===== config.mk =====
export PLATFORM = ihp-sg13g2
export DESIGN_NAME = huff_code_pack
export DESIGN_NICKNAME = d
export VERILOG_FILES = /design/src/rtl/huff_code_pack.sv
export SDC_FILE = /design/constraint.sdc
export NUM_CORES = 1
export LEC_CHECK = 0
export ABC_AREA = 1
export BUFFER_PORTS_ARGS = -buffer_cell sg13g2_buf_2
export CORE_MARGIN = 35
export CORE_UTILIZATION = 40
export DETAILED_ROUTE_END_ITERATION = 8
export SLEW_MARGIN = 0
export SYNTH_ARGS = -nofsm -noshare
export SYNTH_HDL_FRONTEND = slang
export SYNTH_SLANG_ARGS = --single-unit

===== constraint.sdc =====
create_clock -name clk -period 2.15 [get_ports clk]
set_input_delay 0.1075 -clock clk [delete_from_list [all_inputs] [get_ports clk]]
set_output_delay 0.1075 -clock clk [all_outputs]
set_load 0.01 [all_outputs]

===== src/rtl/huff_code_pack.sv =====
// Purpose:   Huffman encode stage; looks up per-symbol code length/bits in the table RAM and packs codes MSB-first into bytes.
// Latency:   8 cycles per symbol (GET_SYM..APPEND), +1 per emitted byte; flush byte and done pulse follow the last symbol.
// Backpress: out_valid/out_data held until out_ready; while blocked no table read is issued and src_ready stays low.
//
// Ports:
//   clk, reset (async, active-low)
//   encode_start          run start pulse, honoured only in IDLE
//   src_valid/src_ready   source symbol handshake, src_data (0..127 legal), src_last marks final symbol
//   tbl_addr/tbl_rd       registered table RAM read request; tbl_data sampled in the CAP state
//   out_valid/out_ready   packed byte stream, out_data holds first code bit in bit 7
//   encode_done           1-cycle end-of-run pulse; bit_count valid alongside it
//   err_sym               sticky illegal symbol / illegal code length flag, cleared by encode_start
module huff_code_pack #(
  parameter int CNT_W     = 16,
  parameter int CODE_BASE = 128,
  parameter int MAX_LEN   = 8
) (
  input  logic             clk,
  input  logic             reset,
  input  logic             encode_start,
  input  logic             src_valid,
  input  logic [7:0]       src_data,
  input  logic             src_last,
  output logic             src_ready,
  output logic [9:0]       tbl_addr,
  output logic             tbl_rd,
  input  logic [7:0]       tbl_data,
  output logic             out_valid,
  output logic [7:0]       out_data,
  input  logic             out_ready,
  output logic             encode_done,
  output logic [CNT_W-1:0] bit_count,
  output logic             err_sym
);

  typedef enum logic [3:0] {
    IDLE, GET_SYM,
    LEN_RD, LEN_WAIT, LEN_CAP,
    CODE_RD, CODE_WAIT, CODE_CAP,
    APPEND, EMIT, FLUSH, DONE
  } state_t;

  state_t      state, next_state;
  logic [6:0]  sym;
  logic        last;
  logic [3:0]  len;
  logic [7:0]  code;
  logic [15:0] acc;
  logic [4:0]  fill;

  logic        bad_len;
  logic [4:0]  fill_sum;
  logic [7:0]  code_mask;
  logic [15:0] code_shifted;

  // Length check runs directly on the RAM data so LEN_CAP can branch in the same cycle.
  assign bad_len  = (tbl_data[3:0] == 4'd0) || (tbl_data[3:0] > 4'(MAX_LEN));
  assign fill_sum = fill + {1'b0, len};

  // Keep only the top len bits of the table entry; stray low bits must not leak into the stream.
  assign code_mask    = 8'hFF << (4'd8 - len);
  assign code_shifted = {code & code_mask, 8'h00} >> fill;

  // State register
  always_ff @(posedge clk or negedge reset) begin
    if (!reset) state <= IDLE;
    else        state <= next_state;
  end

  // Next-state logic
  always_comb begin
    next_state = state;
    case (state)
      IDLE:      if (encode_start) next_state = GET_SYM;
      GET_SYM: begin
        if (src_valid) begin
          if (src_data[7]) next_state = src_last ? FLUSH : GET_SYM;
          else             next_state = LEN_RD;
        end
      end
      LEN_RD:    next_state = LEN_WAIT;
      LEN_WAIT:  next_state = LEN_CAP;
      LEN_CAP: begin
        if (bad_len) next_state = last ? FLUSH : GET_SYM;
        else         next_state = CODE_RD;
      end
      CODE_RD:   next_state = CODE_WAIT;
      CODE_WAIT: next_state = CODE_CAP;
      CODE_CAP:  next_state = APPEND;
      APPEND: begin
        if (fill_sum >= 5'd8) next_state = EMIT;
        else                  next_state = last ? FLUSH : GET_SYM;
      end
      // fill never exceeds 15, so one byte always brings it below 8.
      EMIT:      if (out_ready) next_state = last ? FLUSH : GET_SYM;
      FLUSH:     if (fill == 5'd0 || out_ready) next_state = DONE;
      DONE:      next_state = IDLE;
      default:   next_state = IDLE;
    endcase
  end

  // Output logic
  always_comb begin
    src_ready   = (state == GET_SYM);
    out_valid   = (state == EMIT) || ((state == FLUSH) && (fill != 5'd0));
    out_data    = out_valid ? acc[15:8] : 8'h00;
    encode_done = (state == DONE);
  end

  // Table read request is registered off next_state so it is already valid in RD and WAIT.
  always_ff @(posedge clk or negedge reset) begin
    if (!reset) begin
      tbl_rd   <= 1'b0;
      tbl_addr <= 10'd0;
    end else begin
      tbl_rd <= (next_state == LEN_RD)  || (next_state == LEN_WAIT) ||
                (next_state == CODE_RD) || (next_state == CODE_WAIT);
      case (next_state)
        LEN_RD:              tbl_addr <= {3'b000, src_data[6:0]};
        CODE_RD:             tbl_addr <= 10'(CODE_BASE) + {3'b000, sym};
        LEN_WAIT, CODE_WAIT: tbl_addr <= tbl_addr;
        default:             tbl_addr <= 10'd0;
      endcase
    end
  end

  // Datapath: symbol context, accumulator, counters and error flag
  always_ff @(posedge clk or negedge reset) begin
    if (!reset) begin
      sym       <= 7'd0;
      last      <= 1'b0;
      len       <= 4'd0;
      code      <= 8'd0;
      acc       <= 16'd0;
      fill      <= 5'd0;
      bit_count <= '0;
      err_sym   <= 1'b0;
    end else begin
      case (state)
        IDLE: begin
          if (encode_start) begin
            acc       <= 16'd0;
            fill      <= 5'd0;
            bit_count <= '0;
            err_sym   <= 1'b0;
          end
        end
        GET_SYM: begin
          if (src_valid) begin
            sym  <= src_data[6:0];
            last <= src_last;
            if (src_data[7]) err_sym <= 1'b1;
          end
        end
        LEN_CAP: begin
          len <= tbl_data[3:0];
          if (bad_len) err_sym <= 1'b1;
        end
        CODE_CAP: code <= tbl_data;
        APPEND: begin
          acc       <= acc | code_shifted;
          fill      <= fill_sum;
          bit_count <= bit_count + CNT_W'(len);
        end
        EMIT: begin
          if (out_ready) begin
            acc  <= acc << 8;
            fill <= fill - 5'd8;
          end
        end
        default: ;
      endcase
    end
  end

endmodule


After elaboration in Yosys (flattened, before gate mapping)
Index checks and enable logic that the tools add are counted.
{ "totals": {"register_bits": 73, "in_bits": 22, "out_inout_bits": 39, "wordCells": 85} }
{ "op_classes": {"n_addsub": 5, "order_cmp": 2, "eq_ne": 20, "shift": 2, "n_mux": 24, "bitwise_logic": 2, "n_reduce_logical": 19} }
{ "ops": {"columns": ["op", "count"], "rows": [
  ["$pmux 16 s3", 1],
  ["$pmux 4 s11", 1],
  ["$mux 4", 9],
  ["$mux 16", 2],
  ["$pmux 16 s2", 1],
  ["$pmux 10 s3", 1],
  ["$eq 4x3->1 const B", 6],
  ["$add 16x4->16", 1],
  ["$eq 4x2->1 const B", 4],
  ["$eq 4x4->1 const B", 4],
  ["$or 16x16->16", 1],
  ["$shr 16x5->16", 1],
  ["$pmux 5 s3", 1],
  ["$mux 5", 2],
  ["$ne 2x2->1 const B", 5],
  ["$add 8x7->9 const A", 1],
  ["$and 8x8->8", 1],
  ["$logic_not 4->1", 2],
  ["$mux 8", 1],
  ["$shl 8x4->8 const A", 1],
  ["$logic_or 1x1->1", 6],
  ["$reduce_bool 3->1", 2],
  ["$add 5x4->5", 1],
  ["$ge 5x4->1 const B", 1],
  ["other kinds (14)", 18]
]} }

Longest topological paths before layout
Gate-level depths: netlist of run 1.
{ "depth": {"depth_word": 8, "depth_mapped": 15} }

Worst setup path before layout of run 1
Ideal clock, no wire load.
{ "synth_path": {"path_type": "reg2reg", "startpoint": "register len[0]", "endpoint": "register bit_count[15]", "arrival_time_ns": 1.498, "required_ns": 2.032, "slack_ns": 0.534, "path_stages_with_launch": 14, "path_buffers": 1, "period_less_slack_ns": 1.616, "path_cell_list": "dfrbpq_1 buf_16 nand2_2 o21ai_1 nand2_2 nand2_2 nand2_2 nand2_2 nand4_1 nor3_2 nand3_1 nor4_2 nand3_1 nor2b_2"} }
{ "synth_between": {"elab_chain_cells": 2} }
{ "synth_rtl": {"columns": ["element", "line_no", "text"], "rows": [
  ["from (decl)", "46", "logic [3:0] len;"],
  ["from (signal assigned)", "156", "len <= tbl_data[3:0];"],
  ["$add 16x4->16", "163", "bit_count <= bit_count + CNT_W'(len);"],
  ["$pmux 16 s2", "139", "case (state)"],
  ["to (signal assigned)", "163", null],
  ["to (decl)", "32", "output logic [CNT_W-1:0] bit_count,"]
]} }
No other way between the ends.
A chain may end at the register's enable or synchronous reset.

Worst setup path in the final report of run 1
{ "layout_path": {"startpoint": "register fill[4]", "endpoint": "output port out_data[1]"} }
{ "layout_between": {"elab_chain_cells": 4} }
{ "layout_rtl": {"columns": ["element", "line_no", "text"], "rows": [
  ["from (decl)", "49", "logic [4:0] fill;"],
  ["from (signal assigned)", "162", "fill <= fill_sum;"],
  ["from (signal assigned)", "168", "fill <= fill - 5'd8;"],
  ["$reduce_bool 5->1", "105", "out_valid = (state == EMIT) || ((state == FLUSH) && (fill != 5'd0));"],
  ["$logic_and 1x1->1", "105", null],
  ["$logic_or 1x1->1", "105", null],
  ["$mux 8", "106", "out_data = out_valid ? acc[15:8] : 8'h00;"],
  ["to (decl)", "29", "output logic [7:0] out_data,"]
]} }
No other way between the ends.

==> results of run 1 <==
final timing paths:
kind / cells past startpoint / endpoint / slack, ps
max in group asynchronous: 5 / acc[6]$_DFFE_PN0P_ / 1170
max: 9 / out_data[1] / 280
min: 4 / last$_DFFE_PN0P_ / 60
max reg2reg: 13 / tbl_addr[3]$_DFFE_PN0N_ / 340
min reg2reg: 2 / acc[1]$_DFFE_PN0P_ / 290
min in group asynchronous: 2 / bit_count[11]$_DFFE_PN0P_ / 370
synthesized netlist by cell type (all sizes together) (3+ instances only):
cell / instances / area [um^2]
nand2: 94 / 704.0
dfrbpq: 71 / 3478
inv: 66 / 361.1
nor2: 65 / 482.6
o21ai: 46 / 417.3
nand3: 33 / 299.4
a21oi: 32 / 290.3
nor3: 22 / 214.1
buf: 20 / 226.8
mux2: 13 / 235.9
a22oi: 11 / 119.3
nor2b: 10 / 101.6
nand2b: 6 / 54.43
xor2: 6 / 87.09
xnor2: 5 / 72.58
nand4: 3 / 32.66
nor4: 3 / 43.55
logic make-up (layout without fill, tap and decap cells):
group           Yosys count  after routing  share of synthesized area, %
xor+xnor                 11             11                         2.183
other cells               1              2                       0.09924
buf+inv                  86            197                         8.038
flops                    71             71                         47.56
simple gates            240            240                         27.02
mux                      13             13                         3.225
compound gates           92             92                         11.88
per-stage QoR:
stage,util [%],instance area [um^2]
3_5_place_dp,43.95,7842
3_3_place_gp,43.95,7842
2_1_floorplan,-,7321
5_1_grt,47.98,8562
4_1_cts,47.88,8544
6_report,47.98,8562
registers in the layout (all words and copies together), names as in the netlist:
signal,flops
acc,16
bit_count,16
code,8
tbl_addr,8
sym,7
fill,5
len,4
state,4
err_sym,1
last,1
tbl_rd,1
power groups by stage:
stage | sequential, uW | combinational [uW] | clock (uW)
after global routing | 2690 | 1940 | 1020
after global placement | 2660 | 1690 | 0
after floorplan | 2590 | 1310 | 0
after detailed placement | 2670 | 1710 | 0
final | 2650 | 1730 | 953
after CTS | 2650 | 1740 | 976
routing by layer:
layer / part of all wire (%) / GRT usage [%] / vias to the layer above / wire length, um
Metal5: 0 / 0 / - / 0
Metal4: 2.0 / 0 / 0 / 310
Metal3: 45 / 8.109 / 47 / 6971
Metal2: 53 / 12.06 / 1687 / 8088
Metal1: - / - / 1951 / -
worst max-delay path, stage by stage, from the launching register on:
cell	delay, ps
dfrbpq_1	240
nor2_1	210
inv_1	190
nor2_1	170
nand3_1	160
nand2_1	60
nand2_1	120
inv_2	130
nor2_1	60
buf_2	90
layout make-up:
type / count / area [um^2] / area share, %
flip-flops and latches: 71 / 3478 / 40.62
multi-input cells: 356 / 3241 / 37.85
repair buffers: 105 / 1025 / 11.97
clock buffers: 17 / 391.9 / 4.577
inverters: 66 / 362.9 / 4.238
clock inverters: 9 / 48.99 / 0.5722
tie cells: 2 / 14.52 / 0.1695
what timing repair did:
item,4_1_cts,5_1_grt
endpoints found under the hold margin,27,1
endpoints found under the setup margin,0,8
resized for setup,0,1
setup buffers,0,0
hold buffers,16,1
==> impl_metrics.json, run 1 <==
{
  "antenna_found_initial": 0,
  "p_int_uw": 3640,
  "clk_pin_slew_ps": 30,
  "min_path_type": "input port to flop",
  "whs_ps": 59.25,
  "grt_use_total_pct": 4.944,
  "clkLatencyLatePin_ps": 340,
  "dp_hpwl_um": 12300,
  "grt_max_degree": 17,
  "min_period_ps": 1867,
  "ant_nets": 0,
  "worstSetupPathType": "flop to output pin",
  "wire_per_inst_um": 24.55,
  "fin_cells": 626,
  "drive_gt1_share_pct": 15.02,
  "dieArea_mm2": 0.04212,
  "clkPwrFrac_pct": 17.9,
  "setup_violations": 0,
  "taps": 0,
  "tns_ps": 0,
  "io_buffers": 58,
  "pwr-share-seq_pct": 49.7,
  "insertedDiodeCount": 0,
  "r2r_start": "len[1]$_DFFE_PN0P_",
  "pwr-share-comb_pct": 32.4,
  "worstSetupStartpointType": "flop",
  "violations": "max-fanout violations",
  "fin_nets": 641,
  "p_sw_uw": 1688,
  "clockBufferDepth": 2,
  "swShare_pct": 31.68,
  "p_leak_uw": 0.6166,
  "max_freq_ghz": 0.5355,
  "crit_start": "fill[4]$_DFFE_PN0P_",
  "overflow": 0,
  "die_x_um": 205.2,
  "layout_setup_ws_ps": 282.5,
  "slew_headroom_pct": 86.48,
  "crit_fanout": 8,
  "cap_violations": 0,
  "io_pins": 61,
  "drt_iter0_markers": 124,
  "synth_cell_types": 32,
  "syn-mean-instance-area_um2": 14.23,
  "netlist_instances": 514,
  "p_total_uw": 5329,
  "power_density_mw_per_mm2": 622.4,
  "critPathCaptureType": "output pin",
  "vias": 3685,
  "die_h_um": 205.2,
  "place_congestion": 0.5097,
  "status": "finished with violations",
  "synth_ff_type": "dfrbpq_1",
  "worst_slew_pin_slew_ps": 339.0,
  "synth_warnings": 1,
  "hold_start": "src_valid",
  "vdd_drop_max_v": 0.06815,
  "start_util_pct": 40.99,
  "area_growth_pct": 17.07,
  "layout_commonest_cell": "nand2_1",
  "synth_seq_area_share_pct": 47.56,
  "cts-buffers-inserted": 17,
  "cts_tree": "built",
  "grt_pass1_wl_um": 23970,
  "totalWireLength_um": 15370,
  "first_pass_iters": 4,
  "layout_common_cells": "nand2_1 (88), inv_1 (73), dfrbpq_1 (71)",
  "finalClockSkew_ps": 7.837,
  "fp.coreArea_mm2": 0.01784,
  "n_fill_cell": 1105,
  "report.final.slew_viol_count": 0,
  "grt_pass1_vias": 3743,
  "arrival_ps": 1760,
  "rows": 35,
  "drc": 0,
  "vias_per_cell": 5.887,
  "dp.cells": 583,
  "syn_area_mm2": 0.007314,
  "layout_worst_path_cycle_share_pct": 86.86,
  "preCtsSetupSlack_ps": 347.2,
  "cts.sinks": 71,
  "cts_htree_levels": 4,
  "rsz0062_at_grt": "false",
  "hold_viol": 0,
  "clockRootBuffer": "buf_4",
  "ys_ff_latch": 71,
  "critPathRequiredTime_ps": 2040,
  "drv_fanout": 1
}
(Power assumes the default switching activity.)
==> run 2, diff against run 1 <==
--- a/config.mk
+++ b/config.mk
@@ -6,10 +6,10 @@
 export NUM_CORES = 1
 export LEC_CHECK = 0
 export ABC_AREA = 1
-export BUFFER_PORTS_ARGS = -buffer_cell sg13g2_buf_2
 export CORE_MARGIN = 35
 export CORE_UTILIZATION = 40
 export DETAILED_ROUTE_END_ITERATION = 8
+export DONT_BUFFER_PORTS = 1
 export SLEW_MARGIN = 0
 export SYNTH_ARGS = -nofsm -noshare
 export SYNTH_HDL_FRONTEND = slang
==> run 2 against run 1 <==
The flow still finishes with violations (max-fanout violations). Total power decreased by 1.2%. Largest power group unchanged. Critical path depth increased by 5. Combinational power down 7%. Clock power about the same. Flip-flop and latch count unchanged. Via count decreased by 0.92%. Sequential share of layout area up 2.5 points.
==> impl_metrics.json, run 2 (synthesis gave the netlist of run 1 again) <==
{
  "layout_worst_path_cycle_share_pct": 86.35,
  "post-cts-setup-buffer-count": 0,
  "drc": 0,
  "grt_pass1_wl_um": 24390,
  "max_freq_ghz": 0.5387,
  "die_x_um": 205.2,
  "hold_start": "src_last",
  "totalWireLength_um": 16200,
  "clockBufferDepth": 2,
  "vias": 3651,
  "cts-buffers-inserted": 17,
  "crit_fanout": 7,
  "arrival_ps": 2070,
  "layout_commonest_cell": "nand2_1",
  "rows": 35,
  "area_growth_pct": 10.34,
  "dp_hpwl_um": 12020,
  "overflow": 0,
  "grt_pass1_vias": 3675,
  "critPathCaptureType": "flop",
  "crit_family": "simple AND/OR/NAND/NOR gates",
  "dieArea_mm2": 0.04212,
  "reg2reg_depth": 14,
  "cts_tree": "built",
  "critPathBufInv": 1,
  "regToRegSetupSlack_ps": 290,
  "grt_use_total_pct": 5.033,
  "vias_per_cell": 6.394,
  "place_congestion": 0.5163,
  "finalClockSkew_ps": 10.77,
  "p_leak_uw": 0.6469,
  "hold_end": "state[3]$_DFF_PN0_",
  "antenna_found_initial": 0,
  "drive_gt1_share_pct": 5.779,
  "cts.hold.buffers_added": 18,
  "tns_ps": 0,
  "fp.coreArea_mm2": 0.01784,
  "insertedDiodeCount": 0,
  "layout_common_cells": "nand2_1 (88), inv_1 (74), dfrbpq_1 (71)",
  "r2r_start": "len[0]$_DFFE_PN0P_",
  "io_buffers": 0,
  "hold_depth": 4,
  "worstSetupPathType": "flop to flop",
  "first_pass_iters": 4,
  "crit_path_top_delay_cell": "dfrbpq_1",
  "cp.depth": 14,
  "clkLatencyLatePin_ps": 330,
  "cts.sinks": 71,
  "worst_slew_pin_slew_ps": 396.1,
  "report.final.slew_viol_count": 0,
  "min_path_type": "input port to flop",
  "max_stage_delay_ps": 260,
  "rsz0062_at_grt": "false",
  "drv_fanout": 1,
  "wire_per_inst_um": 28.38,
  "whs_ps": 40.25,
  "crit_path_cell_trace": "nand2_2 -> o21ai_1 -> nand2_2 -> nand2_2 -> nand2_2 -> nand2_2 -> nand4_1 -> nor3_2 -> nand3_1 -> nor4_2 -> inv_2 -> nor2b_2 -> nor2_2 -> nor2_2",
  "slew_headroom_pct": 84.20,
  "worstSetupStartpointType": "flop",
  "drt_iter0_markers": 193,
  "taps": 0,
  "start_util_pct": 40.99,
  "power_density_mw_per_mm2": 652.5,
  "critPathRequiredTime_ps": 2360,
  "fin_nets": 586,
  "cts_resized": 0,
  "die_h_um": 205.2,
  "ant_nets": 0,
  "r2r_end": "bit_count[14]$_DFFE_PN0P_",
  "n_fill_cell": 1083,
  "grt_max_degree": 72,
  "setup_violations": 0,
  "cts_htree_levels": 4,
  "io_pins": 61,
  "violations": "max-fanout violations",
  "hold_viol": 0,
  "clockRootBuffer": "buf_4",
  "status": "finished with violations",
  "clk_pin_slew_ps": 30,
  "min_period_ps": 1856,
  "vdd_drop_max_v": 0.01228,
  "cap_violations": 0,
  "reg.largest.list": "acc: 16 flops, bit_count: 16 flops",
  "crit_top_cell": "nand2_2"
}
==> run 2: changes by cell type in the layout (fill, tap and decap cells not counted), sizes merged <==
| cell | change |
|---|---|
| buf | -57 |
| dlygate4sd3 | +2 |
==> run 2: power breakdown <==
part,switching [uW],internal (uW)
sequential,280,2430
clock,380,572
combinational,1040,568
==> run 2: how the worst max path moves through the flow <==
stage,slack (ps),end,from
6_report,290,bit_count[14]$_DFFE_PN0P_,len[0]$_DFFE_PN0P_
5_1_grt,6,out_data[1],fill[4]$_DFFE_PN0P_
4_1_cts,90,acc[15]$_DFFE_PN0P_,reset
3_5_place_dp,340,bit_count[14]$_DFFE_PN0P_,len[1]$_DFFE_PN0P_
3_3_place_gp,410,bit_count[15]$_DFFE_PN0P_,bit_count[0]$_DFFE_PN0P_
2_1_floorplan,530,bit_count[15]$_DFFE_PN0P_,len[0]$_DFFE_PN0P_
==> run 2: through the flow <==
step	utilization [%]	cells	area, um^2	setup WS [ps]	total power [uW]
2_1_floorplan	-	515	7321	534.0	3896
3_3_place_gp	40.53	514	7232	413.7	4229
3_5_place_dp	40.53	514	7232	338.9	4266
4_1_cts	44.65	558	7967	92.43	5282
5_1_grt	45.23	571	8070	6.249	5585
6_report	45.23	571	8070	293.5	5266
==> run 2: area by class of cell <==
class                           instances  area, um^2  area share (%)
Multi-Input combinational cell        356        3241           40.15
Timing Repair Buffer                   50       535.2           6.632
Clock buffer                           17       391.9           4.856
Tie cell                                2       14.52          0.1799
Clock inverter                          9       48.99          0.6070
Sequential cell                        71        3478           43.10
Inverter                               66       361.1           4.474
==> run 2: worst reg2reg max path, stage delays in order (launching register included) <==
cell,delay [ps]
dfrbpq_1,260
nand2_2,110
o21ai_1,160
nand2_2,80
nand2_2,50
nand2_2,50
nand2_2,40
nand4_1,140
nor3_2,160
nand3_1,230
nor4_2,230
inv_2,70
nor2b_2,80
nor2_2,50
nor2_2,40
==> run 2: metal layers <==
layer / GRT usage [%] / routed length, um / vias up
Metal5: 0 / 3 / -
Metal4: 0 / 566 / 2
Metal3: 8.346 / 7383 / 94
Metal2: 12.16 / 8250 / 1717
Metal1: - / - / 1838
==> run 3, diff against run 2 <==
--- a/config.mk
+++ b/config.mk
@@ -5,12 +5,12 @@
 export SDC_FILE = /design/constraint.sdc
 export NUM_CORES = 1
 export LEC_CHECK = 0
-export ABC_AREA = 1
 export CORE_MARGIN = 35
 export CORE_UTILIZATION = 40
+export CTS_BUF_LIST = sg13g2_buf_8
 export DETAILED_ROUTE_END_ITERATION = 8
 export DONT_BUFFER_PORTS = 1
-export SLEW_MARGIN = 0
+export SLEW_MARGIN = 30
 export SYNTH_ARGS = -nofsm -noshare
 export SYNTH_HDL_FRONTEND = slang
 export SYNTH_SLANG_ARGS = --single-unit
==> run 3 against run 2 <==
The flow finishes with violations (negative hold slack, max-fanout violations). Via count rose by 3.3%. Non-clock buffer count rose by 7. Largest cell class is now multi-input combinational cells. Highest routed layer is now Metal4. Maximum frequency rose by 12%. Total power fell by 2.2%. Routed wire length rose by 4.0%. Clock skew fell by 3.5 ps.
==> impl_metrics.json, run 3 <==
{
  "status": "finished with violations",
  "violations": "negative hold slack, max-fanout violations",
  "overflow": 0,
  "cts.sinks": 71,
  "dpl_cell_area_mm2": 0.007699,
  "crit_fanout": 7,
  "n_fill_cell": 1140,
  "reg.largest.list": "acc: 16 flops, bit_count: 16 flops",
  "pwr-share-comb_pct": 30.7,
  "layout_common_cells": "dfrbpq_1 (71), nand2_1 (68), nor2_1 (49)",
  "p_sw_uw": 1568,
  "swShare_pct": 30.44,
  "grt_use_total_pct": 4.976,
  "finalClockSkew_ps": 7.312,
  "syn-mean-instance-area_um2": 15.45,
  "fp.coreArea_mm2": 0.01894,
  "ys_ff_latch": 71,
  "tns_ps": 0,
  "multi_input_area_mm2": 0.003865,
  "vias_per_cell": 6.869,
  "clk_pin_slew_ps": 30,
  "layout_commonest_cell": "dfrbpq_1",
  "area_growth_pct": 8.621,
  "die_h_um": 209.5,
  "rows": 36,
  "grt_max_degree": 72,
  "vias": 3771,
  "cts_resized": 0,
  "taps": 0,
  "drc": 0,
  "first_pass_iters": 4,
  "synth_top_area_cell": "dfrbpq_1",
  "antenna_found_initial": 0,
  "io_buffers": 0,
  "worstSetupStartpointType": "flop",
  "arrival_ps": 1750,
  "drive_gt1_share_pct": 4.007,
  "synthTopCellsByArea": "dfrbpq_1 (45%), nand2_1 (6.3%), mux2_1 (6.1%), nor2_1 (4.6%), a22oi_1 (4.2%)",
  "min_period_ps": 1654,
  "ant_nets": 0,
  "cts-buffers-inserted": 17,
  "dp_hpwl_um": 12560,
  "hold_viol": 7,
  "worst_slew_pin_slew_ps": 374.7,
  "setup_violations": 0,
  "grt_pass1_wl_um": 25550,
  "place_congestion": 0.5200,
  "post-cts-setup-buffer-count": 0,
  "synth_top_area_share_pct": 44.67,
  "synth_ff_type": "dfrbpq_1",
  "whs_ps": -10.28,
  "power_density_mw_per_mm2": 609.0,
  "drt_iter0_markers": 232,
  "clockBufferDepth": 2,
  "vdd_drop_max_v": 0.01401,
  "p_leak_uw": 0.6947,
  "start_util_pct": 41.11,
  "totalWireLength_um": 16860,
  "critPathCaptureType": "flop",
  "ys_top_cells_by_count": "dfrbpq_1 (71), nand2_1 (68), nor2_1 (49)",
  "die_x_um": 209.5,
  "cts_tree": "built",
  "pwr-share-seq_pct": 50.5,
  "io_pins": 61,
  "synth_cell_types": 33,
  "insertedDiodeCount": 0,
  "cts_htree_levels": 4,
  "critPathRequiredTime_ps": 2250,
  "clkLatencyLatePin_ps": 230,
  "worstSetupPathType": "flop to flop",
  "drv_fanout": 2,
  "cap_violations": 0,
  "layout_worst_path_cycle_share_pct": 76.95,
  "fin_nets": 564,
  "p_int_uw": 3582,
  "clkPwrFrac_pct": 18.7,
  "slew_headroom_pct": 85.06,
  "rsz0062_at_grt": "false",
  "min_path_type": "input port to async pin",
  "report.final.slew_viol_count": 0,
  "fin_area_mm2": 0.008459,
  "syn_area_mm2": 0.007787,
  "synth_seq_area_share_pct": 44.67,
  "netlist_instances": 504,
  "dieArea_mm2": 0.04390,
  "clockRootBuffer": "buf_8",
  "seqCellArea_mm2": 0.003478,
  "wire_per_inst_um": 30.70,
  "grt_pass1_vias": 3725,
  "max_freq_ghz": 0.6045,
  "synth_warnings": 1,
  "cts.hold.buffers_added": 13,
  "synth.most_common_cell": "dfrbpq_1"
}
## run 3: cell types whose count changed after synthesis, moves of 6 or more
cell and delta:
nand3_1 -20, nand2_1 -20, nand2_2 -6, nor4_1 +8, inv_1 -53, and2_1 +18
nand4_1 +6, o21ai_1 -20, mux2_1 +13, nor2_1 -13, a221oi_1 +7, a22oi_1 +19
buf_1 +12, xnor2_1 +12
## run 3: worst paths after layout
kind                                    start                  endpoint  slack (ps)  depth (start not counted)
setup / recovery           len[0]$_DFFE_PN0P_  bit_count[9]$_DFFE_PN0P_         500                          8
hold / removal                          reset        sym[2]$_DFFE_PN0P_         -10                          0
setup reg to reg           len[0]$_DFFE_PN0P_  bit_count[9]$_DFFE_PN0P_         500                          8
hold reg to reg            sym[5]$_DFFE_PN0P_   tbl_addr[5]$_DFFE_PN0N_         290                          2
max in group asynchronous               reset   tbl_addr[6]$_DFFE_PN0N_        1450                          1
min in group clk                  src_data[3]   tbl_addr[3]$_DFFE_PN0N_          20                          2
## run 3: per-layer routing
layer / track usage (%) / wire length (um)
Metal5: 0 / 0
Metal3: 8.305 / 7815
Metal2: 11.93 / 8584
Metal4: 0.02917 / 456
## run 3: kinds of logic (layout without fill, tap and decap cells)
kind of cell / count (synthesis) / count (layout) / share of synthesized area [%]
AND/OR/NAND/NOR: 235 / 235 / 26.43
flip-flops: 71 / 71 / 44.67
multiplexers: 26 / 26 / 6.059
AO/OA/AOI/OAI: 97 / 97 / 12.85
other: 1 / 2 / 0.09321
XOR/XNOR: 23 / 23 / 4.288
buffers and inverters: 51 / 95 / 5.616
## run 3: stage by stage
step	utilization, %	worst slack (ps)	instances	hold WS (ps)	power (uW)
5_1_grt	44.66	348.0	549	0.8482	5433
2_1_floorplan	-	937.7	505	203.1	3841
3_3_place_gp	40.64	562.5	504	208.3	4127
6_report	44.66	495.6	549	-10.28	5151
4_1_cts	44.14	502.3	543	0.7616	5163
3_5_place_dp	40.64	521.3	504	219.0	4161
## run 3: worst max-delay path: stages (launching register included)
cell,delay [ps]
dfrbpq_1,240
buf_1,160
nand3_1,120
a221oi_1,230
a221oi_1,240
buf_1,190
nand3b_1,150
xor2_1,130
nor2_1,60
## run 3: power groups by stage
stage / registers, uW / clock network (uW) / logic (uW)
floorplan: 2480 / 0 / 1360
global placement: 2620 / 0 / 1510
detailed placement: 2620 / 0 / 1540
CTS: 2610 / 989 / 1560
global route: 2650 / 1040 / 1750
finish: 2600 / 966 / 1580
## run 3: final cells by class
class,instances,area share (%)
Multi-Input combinational cell,381,45.69
Sequential cell,71,41.12
Timing Repair Buffer,57,6.928
Clock buffer,17,4.740
Inverter,12,0.7722
Clock inverter,9,0.5792
Tie cell,2,0.1716
